[config.mk]
export PLATFORM = ihp-sg13g2
export DESIGN_NAME = berlekamp_massey_solver
export DESIGN_NICKNAME = d
export VERILOG_FILES = /design/src/rtl/berlekamp_massey_solver.sv
export SDC_FILE = /design/constraint.sdc
export NUM_CORES = 2
export LEC_CHECK = 0
export BUFFER_PORTS_ARGS = -buffer_cell sg13g2_buf_2
export CAP_MARGIN = 20
export CORE_ASPECT_RATIO = 1.25
export CORE_MARGIN = 25
export CORE_UTILIZATION = 63
export CTS_CLUSTER_DIAMETER = 150
export DETAILED_ROUTE_END_ITERATION = 8
export MAX_ROUTING_LAYER = Metal4
export PLACE_DENSITY = 0.94
export SLEW_MARGIN = 20
export SYNTH_ARGS = -nofsm -noshare
export SYNTH_HDL_FRONTEND = slang
export SYNTH_HIERARCHICAL = 1
export SYNTH_SLANG_ARGS = --single-unit
[constraint.sdc]
create_clock -name clk_i -period 7.2 [get_ports clk_i]
set_clock_uncertainty 0.1 [all_clocks]
set_input_delay 1.44 -clock clk_i [delete_from_list [all_inputs] [get_ports clk_i]]
set_output_delay 1.44 -clock clk_i [all_outputs]
set_load 0.02 [all_outputs]
[src/rtl/berlekamp_massey_solver.sv]
// Serial inversionless Berlekamp-Massey solver over GF(2^8).
// Two shared Mastrovito multipliers walk the locator one coefficient per cycle.

module finite_field_multiplier_mastravito (
  input  logic [7:0]  a_i,
  input  logic [7:0]  b_i,
  input  logic [56:0] reduction_matrix_i,
  output logic [7:0]  p_o
);
  logic [14:0] prod;
  logic        unused_matrix_msb;

  // Row j (bits 8j+7:8j) holds x^(8+j) mod p(x); bit 56 is reserved.
  assign unused_matrix_msb = reduction_matrix_i[56];

  always_comb begin
    prod = '0;
    for (int j = 0; j < 8; j++) begin
      if (b_i[j]) prod = prod ^ ({7'b0, a_i} << j);
    end
    p_o = prod[7:0];
    for (int j = 0; j < 7; j++) begin
      if (prod[8+j]) p_o = p_o ^ reduction_matrix_i[8*j +: 8];
    end
  end
endmodule

module berlekamp_massey_solver #(
  parameter int MAX_ERRORS = 16
) (
  input  logic                          clk_i,
  input  logic                          rst_ni,
  input  logic                          start_i,
  input  logic [8*2*MAX_ERRORS-1:0]     syndromes_flat_i,
  input  logic [7*8:0]                  reduction_matrix_i,
  output logic                          busy_o,
  output logic                          done_o,
  output logic [8*(MAX_ERRORS+1)-1:0]   locator_flat_o,
  output logic [$clog2(2*MAX_ERRORS):0] locator_degree_o,
  output logic                          uncorrectable_o
);
  localparam int T  = MAX_ERRORS;
  localparam int NS = 2 * T;
  localparam int RW = $clog2(NS);
  localparam int LW = RW + 1;
  localparam int IW = $clog2(T + 1);

  typedef enum logic [1:0] {S_IDLE, S_DISC, S_UPDATE, S_FINISH} state_t;

  state_t             state_q, state_d;
  logic [NS-1:0][7:0] syn_q, syn_d;
  logic [T:0][7:0]    lam_q, lam_d, b_q, b_d, loc_q, loc_d;
  logic [LW-1:0]      l_q, l_d, deg_q, deg_d;
  logic [7:0]         gamma_q, gamma_d, delta_q, delta_d;
  logic [RW-1:0]      r_q, r_d;
  logic [IW-1:0]      i_q, i_d;
  logic               upd_q, upd_d, done_q, done_d, unc_q, unc_d;

  logic [RW-1:0] s_idx;
  logic          s_ok;
  logic [7:0]    lam_i, b_prev, m0_a, m0_b, m0_p, m1_p, delta_acc;

  // Multiplier 0 forms the discrepancy term in DISC and gamma*Lambda_i in UPDATE.
  always_comb begin
    s_idx  = r_q - RW'(i_q);
    s_ok   = (r_q >= RW'(i_q));
    lam_i  = lam_q[i_q];
    b_prev = (i_q == '0) ? 8'h00 : b_q[i_q - IW'(1)];
    if (state_q == S_UPDATE) begin
      m0_a = gamma_q;
      m0_b = lam_i;
    end else begin
      m0_a = lam_i;
      m0_b = s_ok ? syn_q[s_idx] : 8'h00;
    end
  end

  assign delta_acc = delta_q ^ m0_p;

  finite_field_multiplier_mastravito u_mul0 (
    .a_i                (m0_a),
    .b_i                (m0_b),
    .reduction_matrix_i (reduction_matrix_i),
    .p_o                (m0_p)
  );

  finite_field_multiplier_mastravito u_mul1 (
    .a_i                (delta_q),
    .b_i                (b_prev),
    .reduction_matrix_i (reduction_matrix_i),
    .p_o                (m1_p)
  );

  always_comb begin
    state_d = state_q;
    syn_d   = syn_q;
    lam_d   = lam_q;
    b_d     = b_q;
    loc_d   = loc_q;
    l_d     = l_q;
    deg_d   = deg_q;
    gamma_d = gamma_q;
    delta_d = delta_q;
    r_d     = r_q;
    i_d     = i_q;
    upd_d   = upd_q;
    done_d  = done_q;
    unc_d   = unc_q;
    case (state_q)
      S_IDLE: begin
        if (start_i) begin
          syn_d    = syndromes_flat_i;
          lam_d    = '0;
          lam_d[0] = 8'h01;
          b_d      = '0;
          b_d[0]   = 8'h01;
          l_d      = '0;
          gamma_d  = 8'h01;
          delta_d  = 8'h00;
          r_d      = '0;
          i_d      = '0;
          upd_d    = 1'b0;
          done_d   = 1'b0;
          unc_d    = 1'b0;
          state_d  = S_DISC;
        end
      end
      S_DISC: begin
        delta_d = delta_acc;
        if (i_q == IW'(T)) begin
          upd_d   = (delta_acc != 8'h00) && ({l_q, 1'b0} <= {2'b00, r_q});
          state_d = S_UPDATE;
        end else begin
          i_d = i_q + IW'(1);
        end
      end
      S_UPDATE: begin
        // Descending i keeps Lambda_i and B_(i-1) at their old values here.
        lam_d[i_q] = m0_p ^ m1_p;
        b_d[i_q]   = upd_q ? lam_i : b_prev;
        if (i_q == '0) begin
          if (upd_q) begin
            l_d     = LW'(r_q) + LW'(1) - l_q;
            gamma_d = delta_q;
          end
          delta_d = 8'h00;
          if (r_q == RW'(NS - 1)) begin
            state_d = S_FINISH;
          end else begin
            r_d     = r_q + RW'(1);
            state_d = S_DISC;
          end
        end else begin
          i_d = i_q - IW'(1);
        end
      end
      S_FINISH: begin
        done_d  = 1'b1;
        unc_d   = (l_q > LW'(T));
        loc_d   = lam_q;
        deg_d   = l_q;
        state_d = S_IDLE;
      end
      default: state_d = S_IDLE;
    endcase
  end

  always_ff @(posedge clk_i or negedge rst_ni) begin
    if (!rst_ni) begin
      state_q <= S_IDLE;
      syn_q   <= '0;
      lam_q   <= '0;
      b_q     <= '0;
      loc_q   <= '0;
      l_q     <= '0;
      deg_q   <= '0;
      gamma_q <= '0;
      delta_q <= '0;
      r_q     <= '0;
      i_q     <= '0;
      upd_q   <= 1'b0;
      done_q  <= 1'b0;
      unc_q   <= 1'b0;
    end else begin
      state_q <= state_d;
      syn_q   <= syn_d;
      lam_q   <= lam_d;
      b_q     <= b_d;
      loc_q   <= loc_d;
      l_q     <= l_d;
      deg_q   <= deg_d;
      gamma_q <= gamma_d;
      delta_q <= delta_d;
      r_q     <= r_d;
      i_q     <= i_d;
      upd_q   <= upd_d;
      done_q  <= done_d;
      unc_q   <= unc_d;
    end
  end

  assign busy_o           = (state_q != S_IDLE);
  assign done_o           = done_q;
  assign locator_flat_o   = loc_q;
  assign locator_degree_o = deg_q;
  assign uncorrectable_o  = unc_q;
endmodule

## After elaboration in Yosys (flattened, before gate mapping)

Cells that the tools add are included.

- Logic and storage cells: 243
- Bits in registers: 707
- Output and inout port bits: 145
- Input port bits: 316

- $lt $le $gt $ge: 7
- Bitwise operators: 30
- Muxes and demuxes: 76
- Add/sub/neg operators: 6
- Reductions and logical operators: 19
- Equality and inequality tests: 12

Operator list:

| kind | number |
|---|---|
| 136-bit one-hot mux with 2 select lines | 2 |
| 136-bit bitwise mux | 2 |
| 8-bit 2-to-1 mux | 30 |
| 15-bit 2-to-1 mux | 14 |
| 136-bit 2-to-1 mux | 1 |
| 8-bit bitwise XOR | 16 |
| 8-bit binary-select mux with 5-bit select | 3 |
| 8-bit demux with 5-bit select | 1 |
| 15-bit by 10-bit bitwise XOR with 15-bit output | 2 |
| 15-bit by 11-bit bitwise XOR with 15-bit output | 2 |
| 15-bit by 12-bit bitwise XOR with 15-bit output | 2 |
| 15-bit by 13-bit bitwise XOR with 15-bit output | 2 |
| 15-bit by 14-bit bitwise XOR with 15-bit output | 2 |
| 15-bit bitwise XOR | 2 |
| 15-bit by 9-bit bitwise XOR with 15-bit output | 2 |
| 5-bit 2-to-1 mux | 5 |
| 8-bit one-hot mux with 3 select lines | 1 |
| 5-bit by 6-bit less-than comparator with 1-bit output (second input constant) | 3 |
| 6-bit 2-to-1 mux | 3 |
| 8-bit one-hot mux with 2 select lines | 1 |
| 5-bit one-hot mux with 3 select lines | 1 |
| 2-bit inequality test (second input constant) | 6 |
| 6-bit one-hot mux with 2 select lines | 1 |
| 4-bit AND reduction | 3 |
| other kinds (26) | 43 |

## Logic depth before layout (Yosys ltp)

- Depth after elaboration: 39
- Depth in mapped cells: 28
- Mapped depth without buffers: 22

## By module

The synthesis kept the hierarchy.

Modules (own cells, without submodules):

| module | times used | area an instance (µm²) | cells each |
|---|---|---|---|
| berlekamp_massey_solver | 1 | 63,033.7 | 2,794 |
| finite_field_multiplier_mastravito (u_mul0) | 1 | 2,449.4 | 228 |
| finite_field_multiplier_mastravito (u_mul1) | 1 | 2,444.0 | 228 |

## Least setup slack after synthesis

OpenSTA, ideal clock, no wires.

- Kind: reg2reg
- From: register i_q[1]
- To: register upd_q
- Buffers on the path: 6
- Path slack: 3.751 ns
- Cell stages (with the launch flop): 26
- Arrival time: 3.230 ns
- Clock period less this slack: 3.449 ns
- Setup time: 0.119 ns
- Cells stage by stage: dfrbpq_1 > buf_8 > buf_16 > xnor2_1 > buf_4 > buf_4 > buf_2 > mux4_1 > mux4_1 > nand3_1 > nand3_1 > nand2_1 > xor2_1 > xnor2_1 > xnor2_1 > nand2_1 > xor2_1 > xnor2_1 > xnor2_1 > buf_1 > nand2_1 > o21ai_1 > or4_1 > nor4_1 > nor4_1 > a21o_1

- Elaborated cells on any way between the ends: 46

RTL lines:

| what | line | RTL |
|---|---|---|
| start: declaration | 56 | `logic [IW-1:0] i_q, i_d;` |
| start signal: assignment | 195 | `i_q <= i_d;` |
| 5-bit subtractor | 65 | `s_idx = r_q - RW'(i_q);` |
| 8-bit binary-select mux with 5-bit select | 74 | `m0_b = s_ok ? syn_q[s_idx] : 8'h00;` |
| 8-bit 2-to-1 mux (implied by the code) | 74 |  |
| 8-bit 2-to-1 mux | 74 |  |
| 8-bit 2-to-1 mux * | 69 | `if (state_q == S_UPDATE) begin` |
| net m0_b[5] | 61 | `logic [7:0] lam_i, b_prev, m0_a, m0_b, m0_p, m1_p, delta_acc;` |
| 15-bit 2-to-1 mux * | 19 | `if (b_i[j]) prod = prod ^ ({7'b0, a_i} << j);` |
| 15-bit by 14-bit bitwise XOR with 15-bit output | 19 |  |
| (+15 left out) | n/a |  |
| 8-bit bitwise XOR | 23 | `if (prod[8+j]) p_o = p_o ^ reduction_matrix_i[8*j +: 8];` |
| 8-bit 2-to-1 mux * | 23 |  |
| net m0_p[2] | 61 |  |
| 8-bit bitwise XOR * | 78 | `assign delta_acc = delta_q ^ m0_p;` |
| 8-bit nonzero test * | 131 | `upd_d = (delta_acc != 8'h00) && ({l_q, 1'b0} <= {2'b00, r_q});` |
| 1-bit logical AND * | 131 |  |
| 1-bit 2-to-1 mux * | 130 | `if (i_q == IW'(T)) begin` |
| 1-bit one-hot mux with 2 select lines * | 109 | `case (state_q)` |
| end signal: assignment | 196 | `upd_q <= upd_d;` |
| end: declaration | 57 | `logic upd_q, upd_d, done_q, done_d, unc_q, unc_d;` |

The timed path passes the listed nets; every way through them passes the cells marked *. The select of a mux whose other input is x is not followed.
A chain may end at the register's enable or synchronous reset.

## Worst setup path in the final report

- From: register i_q[0]
- To: register lam_q[44] in the netlist's numbering

- Elaborated cells on any way between the ends: 80

RTL lines:

| what | line | RTL |
|---|---|---|
| 5-bit subtractor | 65 |  |
| 8-bit binary-select mux with 5-bit select | 74 |  |
| 8-bit 2-to-1 mux (implied by the code) | 74 |  |
| 8-bit 2-to-1 mux | 74 |  |
| 8-bit 2-to-1 mux * | 69 |  |
| net m0_b[5] | 61 |  |
| 15-bit 2-to-1 mux * | 19 |  |
| 15-bit by 14-bit bitwise XOR with 15-bit output | 19 |  |
| (+13 left out) | n/a |  |
| 8-bit bitwise XOR | 23 |  |
| 8-bit 2-to-1 mux | 23 |  |
| 8-bit bitwise XOR | 23 |  |
| 8-bit 2-to-1 mux * | 23 |  |
| net m0_p[4] | 61 |  |
| 8-bit bitwise XOR * | 139 | `lam_d[i_q] = m0_p ^ m1_p;` |
| 136-bit bitwise mux * | 139 |  |
| 136-bit one-hot mux with 2 select lines * | 109 |  |
| end signal: assignment | 187 | `lam_q <= lam_d;` |
| end: declaration | 52 | `logic [T:0][7:0] lam_q, lam_d, b_q, b_d, loc_q, loc_d;` |

Marks and branches as above.

==> flow_summary.json <==
{
  "final_cells": 3966,
  "timing.final.crit_share_pct": 80.6,
  "synth_largest_area_cell": "dfrbpq_1",
  "gp_congestion": 0.765,
  "clkTransAtPathRegs_ps": 30,
  "syn_area_um2": 67900,
  "path_max_fanout": 8,
  "vdd_drop_max_v": 0.00310,
  "p_leak_nw": 2530,
  "critical_path.max_stage_delay_ps": 660,
  "rrSetupSlack_ps": 1400,
  "violations": "max-fanout violations",
  "rsz0062_at_grt": "no",
  "place_hpwl_um": 126000,
  "diodes": 0,
  "timing.fmax_ghz": 0.172,
  "yosysUniqueCellTypes": 40,
  "synth_seq_cells": 707,
  "rr_startpoint": "i_q[0]",
  "area_delta_synth_final_pct": 13.4,
  "cts_setup_buffers": 0,
  "critPathLaunchType": "register",
  "synth_top_area_share_pct": 51.0,
  "drc": 0,
  "dp.cells": 3852,
  "grt_max_degree": 17,
  "setup_viol": 0,
  "syn_avg_cell_area_um2": 20.9,
  "cts_hold_buf": 0,
  "min_path_type": "register to register",
  "routed_wl_um": 172000,
  "coreArea_um2": 106000,
  "cp.arrival_ps": 5910,
  "ant_nets": 0,
  "slowest_stage": "xnor2_1",
  "row_count": 96,
  "setup_ws_ps": 1400,
  "ys_top_cells_by_area": "dfrbpq_1, mux2_1, mux4_1",
  "maxUsedRoutingLayer": "Metal4",
  "whs_endpoint": "b_q[4]",
  "synth_commonest_cells": "dfrbpq_1, mux2_1, o21ai_1",
  "path_cells": "buf_1, buf_1, buf_1, buf_1, mux4_1, a22oi_1, inv_1, a221oi_1, nor2_1, a21oi_1, nand3_1, nand2_1, xor2_1, xnor2_1, xnor2_1, nand2_1, xor2_1, xnor2_1, xnor2_1, xnor2_1, buf_1, o21ai_1",
  "max_cap_violations": 0,
  "whs_path_depth": 2,
  "drtIter0Drc": 3093,
  "grt.overflow.total": 0,
  "grt_pass1_wl_um": 248000,
  "path_class": "register to register",
  "dp_slack_ps": 1600,
  "ys_warn_count": 5,
  "fin_nets": 4276,
  "final_layout_size_suffix_gt1_share_pct": 15.1,
  "taps": 0,
  "maxSlewHeadroom_pct": 67.6,
  "end_kind": "register",
  "fanout_violations": 1,
  "wl_metal3_um": 70100,
  "post_drt_via_cell_ratio": 7.74,
  "power_mw": 9.22,
  "holdWs_ps": 187,
  "cts.path.max_buffers": 3,
  "cts.sinks": 707,
  "nFillCells": 3883,
  "reg2reg_depth": 22,
  "antenna_found_initial": 0,
  "clk_latency_ps": 350,
  "ios": 461,
  "post_cts_resized": 0,
  "vias": 30700,
  "grt.total_usage_pct": 21.0,
  "cp.required_ps": 7310,
  "dieArea_um2": 143000,
  "yosysSeqAreaShare_pct": 51.0,
  "timing.final.max_slew_violations": 0,
  "p_per_area_nw_per_um2": 120,
  "wl_metal4_um": 17900,
  "hold_viol_final": 0,
  "netlist_instances": 3250,
  "timing.rr.end": "lam_q[44]",
  "start_util_pct": 63.9,
  "grt_pass1_vias": 29600,
  "die_w_um": 344,
  "die_y_um": 417,
  "synth.most_common_cell": "dfrbpq_1",
  "htreeDepth": 4,
  "wl_per_cell_um": 43.3,
  "routedLengthmetal2_um": 83900,
  "io_buffers": 459,
  "cts-root-buf": "buf_16",
  "tns_ps": 0,
  "cts_tree": "done",
  "layout_min_cycle_time_ps": 5800,
  "dr.pass1.iters": 5,
  "min_from": "b_q[4]",
  "syn-num-nets": 3566,
  "synth_top_flop_cell": "dfrbpq_1",
  "worst_pin_slew_ps": 812,
  "cts_buffers": 106,
  "status": "finished with violations"
}
[through the flow]
step | cell area (um2) | util (%)
after floorplan | 67900 | -
after global placement | 71900 | 67.7
after detailed placement | 71900 | 67.7
after CTS | 77100 | 72.5
after global routing | 77100 | 72.5
final | 77100 | 72.5
[cells in the final DEF (no fill, tap or decap), types with 3 or more instances in the layout]
cell type  synthesis  final
or4_1              3      3
a22oi_1           58     58
a21o_1            12     12
and2_1             9      9
nor2_1            52     52
buf_1            160    464
o21ai_1          352    352
nor3_1            10     10
mux4_1           134    134
nor4_1             4      4
mux2_1           526    526
buf_2             82    461
nand2b_1          19     19
a221oi_1          24     24
buf_16             6    114
nand4_1            5      5
nor2b_1           14     14
inv_2              3      3
a21oi_1           78     78
dfrbpq_1         707    707
or2_1              5      5
xor2_1            45     45
inv_1             36     36
xnor2_1          190    190
nand3_1          318    318
nor2_2             3      3
nand2_2            6      6
nand2_1          301    301
[layer usage]
metal   up-vias  global-route usage [%]
Metal1    13700                       -
Metal2    14800                    39.0
Metal3     2141                    21.6
Metal4        0                    2.22
Metal5        -                       -
[critical path, delay by kind of cell (launching register included)]
kind                      cells  cell delay, ps
AOI/OAI and AO/OA             4             800
xor gates and xnor gates      7            1870
buffers and inverters         6            1570
DFF                           1             200
muxes                         1             410
and+or+nand+nor               4             710
[area by class of cell]
class	count	area, um2	area share, %
timing repair buffer	925	7550	9.80
inverter	41	240	0.311
multi-input combinational	2179	29500	38.2
sequential	707	34600	44.9
clock buffer	114	5170	6.71
[flip-flops by register name, summed over array words and instances, names as in the netlist]
name              cells
b_q                 136
delta_q               8
done_o                1
gamma_q               8
i_q                   5
l_q                   6
lam_q               136
locator_degree_o      6
locator_flat_o      136
r_q                   5
state_q               2
syn_q               256
uncorrectable_o       1
upd_q                 1
[power breakdown]
part / switching (mW) / total [mW] / internal [mW]
registers: 0.0451 / 5.31 / 5.27
logic: 0.202 / 0.418 / 0.216
clock network: 1.19 / 3.49 / 2.30
total: 1.44 / 9.22 / 7.78
[how the worst max path moves through the flow]
stage	slack (ps)	from	end	cells past startpoint
after floorplan	3750	i_q[1]	upd_q	25
after global placement	1780	i_q[0]	lam_q[59]	22
after detailed placement	1600	i_q[0]	lam_q[51]	22
after CTS	1550	i_q[0]	lam_q[32]	22
after global routing	1150	i_q[0]	lam_q[32]	22
final	1400	i_q[0]	lam_q[44]	22
[cells by family after synthesis]
| group | share of synthesized area (%) |
|---|---|
| muxes | 21.6 |
| buffers and inverters | 5.64 |
| and+or+nand+nor | 9.32 |
| AOI/OAI and AO/OA | 7.43 |
| xor gates and xnor gates | 5.02 |
| DFF | 51.0 |
(Power assumes the default switching activity.)
